## config.mk

```make
export PLATFORM = asap7
export DESIGN_NAME = spi_cmd_scheduler
export DESIGN_NICKNAME = d
export VERILOG_FILES = /design/src/rtl/spi_cmd_scheduler.sv
export SDC_FILE = /design/constraint.sdc
export NUM_CORES = 1
export LEC_CHECK = 0
export BUFFER_PORTS_ARGS = -buffer_cell BUFx2_ASAP7_75t_R
export CAP_MARGIN = 30
export CELL_PAD_IN_SITES_DETAIL_PLACEMENT = 1
export CELL_PAD_IN_SITES_GLOBAL_PLACEMENT = 2
export CORE_ASPECT_RATIO = 1.4
export CORE_MARGIN = 1.5
export CORE_UTILIZATION = 28
export CORNER = BC
export CTS_CLUSTER_SIZE = 24
export DETAILED_ROUTE_END_ITERATION = 8
export HOLD_SLACK_MARGIN = 8.0
export PLACE_DENSITY_LB_ADDON = 0.1
export SYNTH_ARGS = -nofsm -noshare
export SYNTH_HDL_FRONTEND = slang
export SYNTH_SLANG_ARGS = --single-unit
```

## constraint.sdc

```tcl
# times in ps, capacitances in fF
create_clock -name clk -period 180 [get_ports clk]
set_clock_uncertainty 5 [all_clocks]
set_input_delay 18 -clock clk [delete_from_list [all_inputs] [get_ports clk]]
set_output_delay 18 -clock clk [all_outputs]
set_load 2 [all_outputs]
```

## src/rtl/spi_cmd_scheduler.sv

```systemverilog
`timescale 1ns/1ps
`default_nettype none
// ============================================================================
// Module   : spi_cmd_scheduler
// Purpose  : Shares the SPI master's 32-bit command buffer between NREQ
//            requesters. One command at a time is granted round-robin, written
//            into the next buffer slot through port A, and polled until the
//            SPI master sets the ready bit. The slot is then cleared and the
//            result is returned to the requester.
//            Command word: [31] ready, [30] busy/valid, [29] R/Wn (1 = read),
//            [14:7] data, [6:0] SPI memory address.
// Ports    : clk, rst (async, active-high)
//            req_valid/req_ready/req_rw/req_addr/req_wdata : requester side
//            rsp_valid/rsp_id/rsp_rdata/rsp_err            : response strobe
//            bufa_addr/bufa_wdata/bufa_we/bufa_rdata       : buffer port A
//            busy : high whenever a command is in flight
// Config   : SPI_SCHED_TIMEOUT_EN - when defined, polling gives up after
//            TMO_CYC cycles and answers with rsp_err=1. When undefined,
//            polling is unbounded and rsp_err is constant 0.
// Revision : 1.0 - initial release
// ============================================================================
module spi_cmd_scheduler #(
    parameter int NREQ    = 2,
    parameter int ADDR_W  = 8,
    parameter int TMO_CYC = 4096
) (
    input  logic                clk,
    input  logic                rst,
    input  logic [NREQ-1:0]     req_valid,
    output logic [NREQ-1:0]     req_ready,
    input  logic [NREQ-1:0]     req_rw,
    input  logic [7*NREQ-1:0]   req_addr,
    input  logic [8*NREQ-1:0]   req_wdata,
    output logic                rsp_valid,
    output logic [1:0]          rsp_id,
    output logic [7:0]          rsp_rdata,
    output logic                rsp_err,
    output logic [ADDR_W-1:0]   bufa_addr,
    output logic [31:0]         bufa_wdata,
    output logic                bufa_we,
    input  logic [31:0]         bufa_rdata,
    output logic                busy
);

    localparam int c_TMO_W = $clog2(TMO_CYC + 1);

    typedef enum logic [2:0] {
        S_IDLE     = 3'd0,
        S_GRANT    = 3'd1,
        S_WRITE    = 3'd2,
        S_POLL_RD  = 3'd3,
        S_POLL_CHK = 3'd4,
        S_CLEAR    = 3'd5,
        S_RESP     = 3'd6
    } state_t;

    state_t              r_state;
    logic [ADDR_W-1:0]   r_wr_ptr;
    logic [1:0]          r_last_grant;
    logic [1:0]          r_grant;
    logic                r_rw;
    logic [7:0]          r_rdata;
    logic                r_tmo_hit;
    logic [c_TMO_W-1:0]  r_tmo_cnt;
    logic [NREQ-1:0]     r_req_ready;
    logic                r_rsp_valid;
    logic [1:0]          r_rsp_id;
    logic [7:0]          r_rsp_rdata;
    logic                r_rsp_err;
    logic [31:0]         r_bufa_wdata;
    logic                r_bufa_we;
    logic                r_busy;

    logic                w_found;
    logic [1:0]          w_grant;
    logic [NREQ-1:0]     w_grant_onehot;
    logic                w_sel_rw;
    logic [6:0]          w_sel_addr;
    logic [7:0]          w_sel_wdata;
    logic [c_TMO_W-1:0]  w_tmo_next;
    logic                w_tmo_expired;
    logic                w_unused_rdata;

    // Round-robin pick: the lowest requester above last_grant wins; if none,
    // wrap around and take the lowest requester at or below last_grant. The
    // second loop runs last so any hit above last_grant overrides the wrap.
    always_comb begin
        w_found        = 1'b0;
        w_grant        = '0;
        w_grant_onehot = '0;
        for (int i = NREQ - 1; i >= 0; i--) begin
            if (req_valid[i] && (i <= int'(r_last_grant))) begin
                w_found = 1'b1;
                w_grant = 2'(i);
            end
        end
        for (int i = NREQ - 1; i >= 0; i--) begin
            if (req_valid[i] && (i > int'(r_last_grant))) begin
                w_found = 1'b1;
                w_grant = 2'(i);
            end
        end
        for (int i = 0; i < NREQ; i++) begin
            w_grant_onehot[i] = (w_grant == 2'(i));
        end
    end

    // Fields of the granted requester, selected by the registered grant.
    always_comb begin
        w_sel_rw    = 1'b0;
        w_sel_addr  = '0;
        w_sel_wdata = '0;
        for (int i = 0; i < NREQ; i++) begin
            if (r_grant == 2'(i)) begin
                w_sel_rw    = req_rw[i];
                w_sel_addr  = req_addr[7*i +: 7];
                w_sel_wdata = req_wdata[8*i +: 8];
            end
        end
    end

    // The count includes the current poll cycle, so expiry fires in the
    // POLL_CHK cycle where the total number of poll cycles reaches TMO_CYC.
    assign w_tmo_next = r_tmo_cnt + c_TMO_W'(1);
`ifdef SPI_SCHED_TIMEOUT_EN
    assign w_tmo_expired = (w_tmo_next >= c_TMO_W'(TMO_CYC));
`else
    assign w_tmo_expired = 1'b0;
`endif

    // Only the ready bit and the data field of the polled word matter.
    assign w_unused_rdata = ^{bufa_rdata[30:15], bufa_rdata[6:0]};

    always_ff @(posedge clk or posedge rst) begin
        if (rst) begin
            r_state      <= S_IDLE;
            r_wr_ptr     <= '0;
            r_last_grant <= 2'(NREQ - 1);
            r_grant      <= '0;
            r_rw         <= 1'b0;
            r_rdata      <= '0;
            r_tmo_hit    <= 1'b0;
            r_tmo_cnt    <= '0;
            r_req_ready  <= '0;
            r_rsp_valid  <= 1'b0;
            r_rsp_id     <= '0;
            r_rsp_rdata  <= '0;
            r_rsp_err    <= 1'b0;
            r_bufa_wdata <= '0;
            r_bufa_we    <= 1'b0;
            r_busy       <= 1'b0;
        end else begin
            case (r_state)
                S_IDLE: begin
                    if (w_found) begin
                        r_grant     <= w_grant;
                        r_req_ready <= w_grant_onehot;
                        r_busy      <= 1'b1;
                        r_state     <= S_GRANT;
                    end
                end
                S_GRANT: begin
                    // Transfer edge: fields are taken even if req_valid fell
                    // during this cycle. Reads carry a zero data field.
                    r_req_ready  <= '0;
                    r_last_grant <= r_grant;
                    r_rw         <= w_sel_rw;
                    r_rdata      <= '0;
                    r_tmo_hit    <= 1'b0;
                    r_bufa_we    <= 1'b1;
                    r_bufa_wdata <= {1'b0, 1'b1, w_sel_rw, 14'd0,
                                     (w_sel_rw ? 8'd0 : w_sel_wdata), w_sel_addr};
                    r_state      <= S_WRITE;
                end
                S_WRITE: begin
                    r_bufa_we    <= 1'b0;
                    r_bufa_wdata <= '0;
                    r_tmo_cnt    <= '0;
                    r_state      <= S_POLL_RD;
                end
                S_POLL_RD: begin
                    r_tmo_cnt <= w_tmo_next;
                    r_state   <= S_POLL_CHK;
                end
                S_POLL_CHK: begin
                    r_tmo_cnt <= w_tmo_next;
                    // Ready takes priority over a timeout expiring this cycle.
                    if (bufa_rdata[31]) begin
                        if (r_rw) begin
                            r_rdata <= bufa_rdata[14:7];
                        end
                        r_bufa_we <= 1'b1;
                        r_state   <= S_CLEAR;
                    end else if (w_tmo_expired) begin
                        r_tmo_hit <= 1'b1;
                        r_bufa_we <= 1'b1;
                        r_state   <= S_CLEAR;
                    end else begin
                        r_state <= S_POLL_RD;
                    end
                end
                S_CLEAR: begin
                    r_bufa_we   <= 1'b0;
                    r_rsp_valid <= 1'b1;
                    r_rsp_id    <= r_grant;
                    r_rsp_rdata <= r_rdata;
                    r_rsp_err   <= r_tmo_hit;
                    r_state     <= S_RESP;
                end
                S_RESP: begin
                    r_rsp_valid <= 1'b0;
                    r_rsp_id    <= '0;
                    r_rsp_rdata <= '0;
                    r_rsp_err   <= 1'b0;
                    r_wr_ptr    <= r_wr_ptr + ADDR_W'(1);
                    r_busy      <= 1'b0;
                    r_state     <= S_IDLE;
                end
                default: begin
                    r_req_ready <= '0;
                    r_bufa_we   <= 1'b0;
                    r_busy      <= 1'b0;
                    r_state     <= S_IDLE;
                end
            endcase
        end
    end

    assign req_ready  = r_req_ready;
    assign rsp_valid  = r_rsp_valid;
    assign rsp_id     = r_rsp_id;
    assign rsp_rdata  = r_rsp_rdata;
    assign rsp_err    = r_rsp_err;
    assign bufa_addr  = r_wr_ptr;
    assign bufa_wdata = r_bufa_wdata;
    assign bufa_we    = r_bufa_we;
    assign busy       = r_busy;

endmodule
`default_nettype wire

```

After elaboration in Yosys (flattened, before gate mapping). Cells that the tools add are included.

Register bits: 72. Latch bits: 0. Bits in writable memories: 0. Bits in read-only memories: 0. Bits of input ports: 68. Word-level logic and storage cells: 78. Memories kept: 0.

Add/subtract/negate cells: 1. Multipliers: 0. Divide/modulo/power cells: 0. $lt $le $gt $ge: 2. Equal/unequal tests: 11. Shift-type cells: 0. Multiplexer cells: 30. Bitwise gates (word level): 3. Reductions and logical operators: 17.

Operator list (number): $pmux W32 S2 (1); $mux W8 (5); $pmux W8 S2 (2); $pmux W3 S6 (1); $mux W7 (2); $reduce_or A5 Y1 (2); $eq A3 B3 Y1 const B (3); $mux W1 (9); $add A8 B1 Y8 const B (1); $pmux W2 S2 (2); $reduce_and A2 Y1 (4); $eq A3 B2 Y1 const B (2); $mux W2 (3); $mux W3 (2); $ne A2 B2 Y1 const B (3); $reduce_bool A2 Y1 (3); $eq A2 B1 Y1 const B (2); $logic_not A2 Y1 (2); $pmux W1 S2 (2); $eq A3 B1 Y1 const B (1); $logic_not A3 Y1 (1); $not A1 Y1 (3); $pmux W1 S3 (1); $reduce_and A3 Y1 (1); 5 further kinds (6).

Logic depth before layout (Yosys ltp). Gate-level depths: netlist of the first run.

Word-level depth: 8. Mapped depth: 6. Depth with buffers taken out: 4.

Least setup slack after synthesis of the first run. Ideal clock, no wire load.

Path kind: register to register. Start: register r_state[1]. End: register r_rw. Data arrival time: 153.7 ps. Required time: 160.3 ps. Setup slack: 6.6 ps. Stages on the path, launching flop included: 7. Cells stage by stage: DFFASRHQNx1 > BUFx3 > NAND2x2 > OR2x2 > OR2x2 > BUFx3 > OA21x2.

Cells in the longest elaborated chain, start to end: 1.

Ends and longest elaborated chain: start: declaration (line 57) `state_t r_state;`; start signal: assignment (line 136) `r_state <= S_IDLE;`; start signal: assignment (line 159) `r_state <= S_GRANT;`; start signal: assignment (line 173) `r_state <= S_WRITE;`; $eq A3 B1 Y1 (line 153) `case (r_state)`; end signal: assignment (line 167) `r_rw <= w_sel_rw;`; end: declaration (line 61) `logic r_rw;`.

Every way passes these cells. A chain may end at the register's enable or synchronous reset.

Worst setup path in the final report of the first run.
Start: register r_state[1]. End: register r_bufa_wdata[12], in the netlist bufa_wdata[12].

Cells in the longest elaborated chain, start to end: 2. Elaborated cells between the ends (all ways): 4.

Ends and longest elaborated chain: $eq A3 B2 Y1 or $eq A3 B1 Y1 (tied branches); $pmux W32 S2 or $reduce_bool A2 Y1 (tied branches); end signal: assignment (line 171) `r_bufa_wdata <= {1'b0, 1'b1, w_sel_rw, 14'd0,`; end: declaration (line 70) `logic [31:0] r_bufa_wdata;`.

Parallel ways exist; a longest one is shown, timed or not. The select of a mux whose other input is x is not followed.

==> results of run 1 <==
-- where the power goes --
part           switching (uW)  internal, uW
clock network             145           111
registers                87.0           512
logic                     637           596
-- stage by stage --
stage	TNS (ps)	instances	worst slack (ps)	hold WS, ps
6_report	0	615	3.85	11.5
5_1_grt	-1.90	615	-1.13	9.44
4_1_cts	0	614	0.868	10.8
3_5_place_dp	0	526	11.3	29.8
3_3_place_gp	0	526	11.9	29.7
2_1_floorplan	0	347	6.61	16.6
-- logic make-up after synthesis --
family | share of synthesized area [%]
xor+xnor | 2.54
other cells | 0.221
simple gates | 13.5
compound gates | 21.3
buf+inv | 11.7
flops | 50.7
-- layout by cell type (no fill, tap or decap), types with 9 or more instances in the layout --
cell type and count:
TIEHIx1 53, AND2x2 21, OAI22x1 17, DFFASRHQNx1 53, AOI21x1 9, TIELOx1 17, BUFx2 163, NOR2x1 9
BUFx3 20, INVx1 55, AO21x1 29, AND4x1 9
-- worst paths after layout --
path | from | to | slack, ps | cells after the start
max | r_state[1]$_DFFE_PP0P_ | bufa_wdata[12]$_DFFE_PP0P_ | 4 | 6
min | req_valid[1] | busy$_DFFE_PP0P_ | 12 | 4
max reg2reg | r_state[1]$_DFFE_PP0P_ | bufa_wdata[12]$_DFFE_PP0P_ | 4 | 6
min reg2reg | r_rdata[4]$_DFFE_PP0P_ | rsp_rdata[4]$_DFFE_PP0P_ | 32 | 1
max in group asynchronous | rst | bufa_we$_DFFE_PP0P_ | 96 | 6
min in group asynchronous | rst | bufa_wdata[4]$_DFFE_PP0P_ | 20 | 5
-- per-layer routing --
metal	routed length, um	global-route usage [%]
M2	362	10.7
M3	501	11.7
M4	71	1.97
M5	65	2.44
M6	0	0
M7	0	0
-- critical path, cell delays in order (launching register included) --
cell	delay (ps)
DFFASRHQNx1	47
BUFx4f	23
NAND2x2	8
OR2x2	18
OR2x4	30
OAI22x1	13
BUFx2	15
-- registers in the layout (all words and copies together) (netlist names) --
signal        cells
r_grant           1
bufa_wdata       17
req_ready         2
busy              1
r_state           3
rsp_id            1
bufa_we           1
r_rdata           8
rsp_valid         1
r_last_grant      1
bufa_addr         8
r_rw              1
rsp_rdata         8
-- area by class of cell --
class,count,area (um^2)
Sequential cell,53,20.1
Tap cell,102,2.97
Inverter,57,2.52
Clock inverter,2,0.146
Timing Repair Buffer,186,14.0
Multi-Input combinational cell,139,14.8
Clock buffer,6,0.744
Fill cell,957,79.1
Tie cell,70,3.06
-- what timing repair did --
item,CTS,global route
setup endpoints to repair,0,7
gates resized for setup,0,2
setup buffers,0,1
endpoints found under the hold margin,40,0
hold buffers,80,0
==> impl_metrics.py, run 1 <==
metrics = {
    "power": {
        "leakage_uw": 0.0268,
        "worst_ir_drop_vdd_v": 0.00715,
        "p_per_area_nw_per_um2": 35700,
        "power.total_uw": 2090,
    },
    "min_path": {
        "holdCritPathClass": "in -> reg",
    },
    "synth": {
        "synthCells": 279,
        "ys_warn_count": 1,
        "yosysTopAreaCellShare_pct": 50.7,
        "synthArstFlopShare_pct": 100,
        "yosysUniqueCellTypes": 28,
        "yosys_register_bits": 53,
        "syn_avg_cell_area_um2": 0.142,
        "synth.most_common_cell": "INVx1",
        "yosysTopAreaCell": "DFFASRHQNx1",
        "synth_area_um2": 39.6,
        "ys.flop_type": "DFFASRHQNx1",
        "synth-seq-area-share_pct": 50.7,
        "synth_area_leaders": "DFFASRHQNx1 (51%), AO21x1 (6.4%), OAI22x1 (6.3%), INVx1 (6.1%), AND2x2 (4.6%)",
        "synth_common_cells": "INVx1 (55), DFFASRHQNx1 (53), AO21x1 (29)",
    },
    "layout": {
        "layout.nets": 580,
        "syn_to_final_growth_pct": 47.5,
        "drive_above_1_share_pct": 46.0,
        "final_util_pct": 42.5,
        "finalInstanceArea_um2": 58.4,
        "diodes": 0,
    },
    "detailed_routing": {
        "drc_errors": 0,
        "num_vias": 3212,
        "drt_iter0_markers": 63,
        "routedWlPerCell_um": 1.63,
        "via_per_inst": 5.22,
        "drtPass1Iterations": 4,
        "ant_nets": 0,
        "wirelength_mm": 1.00,
    },
    "sta": {
        "clock.fmax_mhz": 5680,
        "finalCritPeriodShare_pct": 97.9,
        "tightest_slew_ps": 81.4,
        "min_period_ps": 176,
        "slew-limit-headroom_pct": 74.6,
        "hold_viol": 0,
        "slew_violations": 0,
        "setup_violations": 0,
    },
    "floorplan": {
        "die_area_um2": 223,
        "die_h_um": 17.1,
        "die_w_um": 13.1,
        "fp.coreArea_um2": 138,
        "num_io_pins": 124,
        "initial_utilization_pct": 28.8,
        "rows": 51,
    },
    "setup_path": {
        "path_max_fanout": 11,
        "critPathLaunchType": "flip-flop",
        "arrival_ps": 203,
        "path_class": "reg -> reg",
        "critPathRequiredTime_ps": 207,
        "worstSetupEndpointType": "flip-flop",
    },
    "cts": {
        "cts_tree": "done",
        "path_clk_slew_ps": 23,
        "clk_latency_ps": 45,
        "cts_max_level": 2,
        "numCtsBuffers": 5,
        "cts_root_buf": "BUFx4",
        "clockBufferDepth": 2,
        "clock_sinks": 53,
    },
    "grt": {
        "grt_pass1_vias": 3385,
        "grt_overflow": 0,
        "grt_pass1_wl_mm": 1.58,
        "grtUsageTotal_pct": 5.51,
        "grt_max_degree": 18,
    },
    "placed_design": {
        "dpl-instance-area_um2": 51.6,
        "gp_congestion": 0.525,
        "portBuffers": 83,
        "dp_hpwl_um": 772,
    },
    "status": {
        "outcome": "finished clean",
    },
    "job": {
        "max_cap_viol_count": 0,
    },
}
(Power assumes the default switching activity.)
==> run 2, diff against run 1 <==
--- a/config.mk
+++ b/config.mk
@@ -9,8 +9,7 @@
 export CAP_MARGIN = 30
 export CELL_PAD_IN_SITES_DETAIL_PLACEMENT = 1
 export CELL_PAD_IN_SITES_GLOBAL_PLACEMENT = 2
-export CORE_ASPECT_RATIO = 1.4
-export CORE_MARGIN = 1.5
+export CORE_MARGIN = 0.75
 export CORE_UTILIZATION = 28
 export CORNER = BC
 export CTS_CLUSTER_SIZE = 24
==> run 2 against run 1 <==
  * Final cell count fell by 2.4%
  * Maximum frequency rose by 1.2%
  * Power rose by 2.3%
  * Critical path depth fell by 1
  * Die area fell by 19%
  * Worst setup slack improved by 2.1 ps
  * Wire length fell by 11%
  * Final area fell by 0.27%
  * Core utilization fell by 0.23 points
  * Worst hold slack got worse by 0.063 ps
  * First-iteration DRC count fell by 25%
  * Sequential share of layout area rose by 0.095 points
==> impl_metrics.py, run 2 (synthesis results as in run 1) <==
metrics = {
    "floorplan": {
        "die_w_um": 13.4,
        "rows": 43,
        "die_h_um": 13.4,
        "initial_utilization_pct": 28.7,
        "fp.coreArea_um2": 138,
        "die_area_um2": 179,
        "num_io_pins": 124,
    },
    "sta": {
        "hold_viol": 0,
        "finalCritPeriodShare_pct": 96.7,
        "fin_tns_setup_ps": 0,
        "setup_violations": 0,
        "setup_ws_ps": 5.92,
        "rsz0062_at_grt": "no",
        "slew_violations": 0,
        "min_period_ps": 174,
        "tightest_slew_ps": 53.7,
        "slew-limit-headroom_pct": 83.2,
        "clock.fmax_mhz": 5740,
    },
    "power": {
        "power_frac_comb_pct": 58.2,
        "p_sw_share_pct": 40.5,
        "seqPwrFrac_pct": 28.2,
        "p_int_uw": 1270,
        "leakage_uw": 0.0273,
        "worst_ir_drop_vdd_v": 0.00799,
        "power_frac_clock_pct": 13.6,
        "p_per_area_nw_per_um2": 36700,
        "p_switching_uw": 866,
    },
    "layout": {
        "nFillCells": 960,
        "mostFrequentLayoutCells": "BUFx2 (162), INVx1 (55), DFFASRHQNx1 (53), TIEHIx1 (53), AO21x1 (29)",
        "multi_input_area_um2": 14.9,
        "finalInstanceArea_um2": 58.3,
        "drive_above_1_share_pct": 46.1,
        "syn_to_final_growth_pct": 47.1,
        "final_common_cell": "BUFx2",
        "largest_reg_flops": 17,
        "layout.nets": 581,
        "regArea_um2": 20.1,
        "diodes": 0,
    },
    "setup_path": {
        "rr_worst_depth": 5,
        "rr_startpoint": "r_state[0]$_DFFE_PP0P_",
        "r2r_end": "rsp_id[0]$_DFFE_PP0P_",
        "arrival_ps": 200,
        "critPathLaunchType": "flip-flop",
        "r2r_slack_ps": 6,
        "worstSetupEndpointType": "flip-flop",
        "path_max_fanout": 10,
        "critPathRequiredTime_ps": 206,
        "path_class": "reg -> reg",
    },
    "job": {
        "max_cap_viol_count": 0,
    },
    "cts": {
        "path_clk_slew_ps": 21,
        "numCtsBuffers": 5,
        "clockBufferDepth": 2,
        "clock_sinks": 53,
        "cts_root_buf": "BUFx4",
        "clk_latency_ps": 44,
        "cts_max_level": 2,
        "cts_tree": "done",
    },
    "detailed_routing": {
        "via_per_inst": 5.32,
        "routedWlPerCell_um": 1.49,
        "num_vias": 3193,
        "drtPass1Iterations": 3,
        "drt_iter0_markers": 47,
        "ant_nets": 0,
        "wirelength_um": 891,
        "drc_errors": 0,
    },
    "grt": {
        "grt_max_degree": 39,
        "grt_pass1_vias": 3494,
        "grt_pass1_wl_mm": 1.51,
        "grtUsageTotal_pct": 6.53,
        "grt_overflow": 0,
    },
    "placed_design": {
        "pre_cts_ws_ps": 10.0,
        "gp_congestion": 0.530,
        "dp_hpwl_um": 640,
        "portBuffers": 83,
        "dpl-instance-area_um2": 51.4,
    },
    "min_path": {
        "holdCritPathClass": "in -> async",
    },
    "status": {
        "outcome": "finished clean",
    },
}
[run 2: changes by cell type in the layout (fill, tap and decap cells not counted)]
cell,before,now
BUFx3,20,24
INVx3,2,0
BUFx12,1,2
BUFx2,163,162
BUFx4f,1,0
OR2x4,1,0
OR2x6,0,1
[run 2: cell type report]
| class | instances | share of cell area [%] |
|---|---|---|
| tie cells | 70 | 5.26 |
| flip-flops and latches | 53 | 34.5 |
| clock buffers | 8 | 1.80 |
| repair buffers | 187 | 24.2 |
| inverters | 57 | 4.33 |
| well taps | 86 | 4.30 |
| multi-input cells | 139 | 25.6 |
[run 2: metal layers]
| layer | up-vias | track usage [%] | routed length, um |
|---|---|---|---|
| M4 | 70 | 2.04 | 49 |
| M3 | 130 | 13.6 | 433 |
| M5 | 0 | 2.84 | 49 |
| M2 | 1718 | 13.3 | 358 |
| M1 | 1275 | - | - |
| M6 | 0 | 0 | 0 |
| M7 | - | 0 | 0 |
[run 2: metrics by stage]
step	util (%)	total power (uW)	hold WS, ps	cells
2_1_floorplan	-	1440	16.6	347
3_3_place_gp	37.2	1730	29.8	513
3_5_place_dp	37.2	1740	29.7	513
4_1_cts	42.1	2150	10.6	599
5_1_grt	42.2	2240	9.78	600
6_report	42.2	2140	11.5	600
[run 2: power groups by stage]
stage	clock network (uW)	registers [uW]	logic, uW
floorplan	0	612	828
global placement	0	617	1110
detailed placement	0	618	1120
CTS	297	607	1240
global route	310	611	1310
finish	290	602	1240
[run 2: what timing repair did]
item,CTS,global route
setup buffers,0,1
hold buffers,78,0
endpoints found under the hold margin,84,0
endpoints found under the setup margin,0,8
gates resized for setup,0,2
[run 2: how the worst max path moves through the flow]
| stage | to | depth (start not counted) | slack, ps | start |
|---|---|---|---|---|
| CTS | bufa_wdata[11]$_DFFE_PP0P_ | 5 | 0.6 | r_grant[0]$_DFFE_PP0P_ |
| detailed placement | rsp_id[0]$_DFFE_PP0P_ | 5 | 10 | r_state[0]$_DFFE_PP0P_ |
| global placement | rsp_id[0]$_DFFE_PP0P_ | 5 | 10 | r_state[0]$_DFFE_PP0P_ |
| floorplan | r_rw$_DFFE_PP0P_ | 6 | 7 | r_state[1]$_DFFE_PP0P_ |
| global route | rsp_id[0]$_DFFE_PP0P_ | 5 | 0.5 | r_state[0]$_DFFE_PP0P_ |
| finish | rsp_id[0]$_DFFE_PP0P_ | 5 | 6 | r_state[0]$_DFFE_PP0P_ |
[run 2: worst max-delay path, cell delays in order (launching register included)]
cell and delay (ps):
DFFASRHQNx1 51, BUFx6f 20, BUFx3 21, OR3x1 22, BUFx3 23, OAI22x1 13
==> run 3, diff against run 2 <==
==> config.mk (replaced) <==
export PLATFORM = asap7
export DESIGN_NAME = spi_cmd_scheduler
export DESIGN_NICKNAME = d
export VERILOG_FILES = /design/src/rtl/spi_cmd_scheduler.sv
export SDC_FILE = /design/constraint.sdc
export NUM_CORES = 1
export LEC_CHECK = 0
export BUFFER_PORTS_ARGS = -buffer_cell BUFx2_ASAP7_75t_R
export CAP_MARGIN = 30
export CORE_MARGIN = 0.75
export CORE_UTILIZATION = 35
export CORNER = BC
export CTS_CLUSTER_SIZE = 24
export DETAILED_ROUTE_END_ITERATION = 8
export HOLD_SLACK_MARGIN = 8.0
export SYNTH_ARGS = -nofsm -noshare
export SYNTH_HDL_FRONTEND = slang
export SYNTH_SLANG_ARGS = --single-unit
==> run 3 against run 2 <==
  * Final area decreased by 0.20%
  * Critical path type unchanged
  * Highest routed layer unchanged
  * Flip-flop and latch count stayed put
  * Register-to-register slack worse by 4 ps
==> impl_metrics.py, run 3 (synthesis results as in run 1) <==
metrics = {
    "setup_path": {
        "startpoint": "r_state[0]$_DFFE_PP0P_",
        "rr_startpoint": "r_state[0]$_DFFE_PP0P_",
        "slowest_delay_ps": 55,
        "critPathRequiredTime_ps": 207,
        "path_class": "reg -> reg",
        "critPathLaunchType": "flip-flop",
        "cpMostUsedCell": "BUFx3",
        "worstSetupEndpointType": "flip-flop",
        "crit_chain": "BUFx3 -> BUFx3 -> AND3x1 -> OA211x2 -> AO21x1 -> BUFx2",
        "arrival_ps": 205,
        "critPathSlowestCell": "DFFASRHQNx1",
        "path_max_fanout": 5,
    },
    "detailed_routing": {
        "drt_iter0_markers": 48,
        "ant_nets": 0,
        "drc_errors": 0,
        "via_per_inst": 5.37,
        "drtPass1Iterations": 2,
        "wirelength_um": 815,
        "num_vias": 3203,
        "routedWlPerCell_um": 1.37,
    },
    "sta": {
        "fin_tns_setup_ps": 0,
        "min_period_ps": 178,
        "slew_violations": 0,
        "clock.fmax_mhz": 5630,
        "tightest_slew_ps": 49.7,
        "finalCritPeriodShare_pct": 98.8,
        "slew-limit-headroom_pct": 84.5,
        "setup_ws_ps": 2.25,
        "setup_violations": 0,
        "hold_viol": 0,
    },
    "grt": {
        "grt_max_degree": 18,
        "grt_pass1_vias": 3285,
        "grtUsageTotal_pct": 6.92,
        "grt_overflow": 0,
        "grt_pass1_wl_mm": 1.36,
    },
    "layout": {
        "final_util_pct": 52.2,
        "finalInstanceArea_um2": 58.1,
        "layout.nets": 586,
        "drive_above_1_share_pct": 46.8,
        "mostFrequentLayoutCells": "BUFx2 (169), INVx1 (55), DFFASRHQNx1 (53), TIEHIx1 (53), AO21x1 (29)",
        "largest_reg_flops": 17,
        "diodes": 0,
        "final_common_cell": "BUFx2",
        "nFillCells": 628,
        "syn_to_final_growth_pct": 46.8,
    },
    "placed_design": {
        "dpl-instance-area_um2": 50.9,
        "pre_cts_ws_ps": 6.64,
        "gp_congestion": 0.528,
        "dp_hpwl_um": 599,
        "portBuffers": 83,
    },
    "floorplan": {
        "die_w_um": 12.1,
        "die_h_um": 12.1,
        "initial_utilization_pct": 35.5,
        "num_io_pins": 124,
        "fp.coreArea_um2": 111,
        "die_area_um2": 147,
        "rows": 39,
    },
    "cts": {
        "cts_tree": "done",
        "clock_sinks": 53,
        "clockBufferDepth": 2,
        "clk_latency_ps": 44,
        "path_clk_slew_ps": 38,
        "numCtsBuffers": 5,
        "cts_max_level": 2,
        "cts_root_buf": "BUFx2",
    },
    "job": {
        "max_cap_viol_count": 0,
    },
    "status": {
        "outcome": "finished clean",
    },
    "power": {
        "leakage_uw": 0.0271,
        "power.total_uw": 2070,
        "worst_ir_drop_vdd_v": 0.0101,
        "p_per_area_nw_per_um2": 35600,
    },
    "min_path": {
        "holdCritPathClass": "in -> async",
    },
}
run 3: changes by cell type in the layout (fill, tap and decap cells not counted):
cell	change
AND4x1	-1
AND4x2	+1
BUFx12	-1
BUFx2	+7
BUFx3	+1
BUFx4	-5
BUFx6f	+1
INVx4	+1
INVx5	+1
OR2x2	+1
OR2x6	-1
run 3: critical path, delay by kind of cell, from the launching register on:
family	cells	cell delay, ps
AND/OR/NAND/NOR	1	25
flip-flops	1	55
buffers and inverters	3	44
AO/OA/AOI/OAI	2	35
run 3: timing repair:
action / CTS / global route
resized for setup: 0 / 1
hold buffers: 80 / 1
hold endpoints to repair: 58 / 1
endpoints found under the setup margin: 0 / 16
setup buffers: 0 / 6
run 3: worst paths after layout:
check / to / slack (ps) / cells past startpoint
worst max register to register: r_grant[0]$_DFFE_PP0P_ / 2 / 6
max in group asynchronous: r_last_grant[0]$_DFFE_PP1P_ / 130 / 5
worst max-delay path: r_grant[0]$_DFFE_PP0P_ / 2 / 6
worst min-delay path: rsp_rdata[6]$_DFFE_PP0P_ / 9 / 5
min in group clk: busy$_DFFE_PP0P_ / 10 / 4
worst min register to register: rsp_rdata[1]$_DFFE_PP0P_ / 32 / 1
run 3: power breakdown:
group          leakage [uW]  internal [uW]  switching [uW]  total (uW)
Sequential          0.00565            512            88.2         601
Combinational        0.0208            601             630        1230
Clock              0.000593           85.9             151         237
Total                0.0271           1200             868        2070
run 3: cell type report:
type	instances	area, um^2	area share, %
repair buffers	192	14.6	25.1
clock buffers	6	0.598	1.03
inverters	57	2.52	4.34
clock inverters	2	0.190	0.326
multi-input cells	139	14.8	25.5
flip-flops and latches	53	20.1	34.6
well taps	78	2.27	3.91
tie cells	70	3.06	5.27
run 3: per-layer routing:
layer	global-route usage, %	up-vias	routed length, um
M1	-	1286	-
M2	14.8	1695	310
M3	14.1	162	399
M4	2.53	60	64
M5	2.45	0	41
M6	0	0	0
M7	0	-	0
run 3: through the flow:
stage	cells	hold slack [ps]
2_1_floorplan	347	16.6
3_3_place_gp	502	25.0
3_5_place_dp	502	24.6
4_1_cts	590	9.00
5_1_grt	597	8.25
6_report	597	8.69
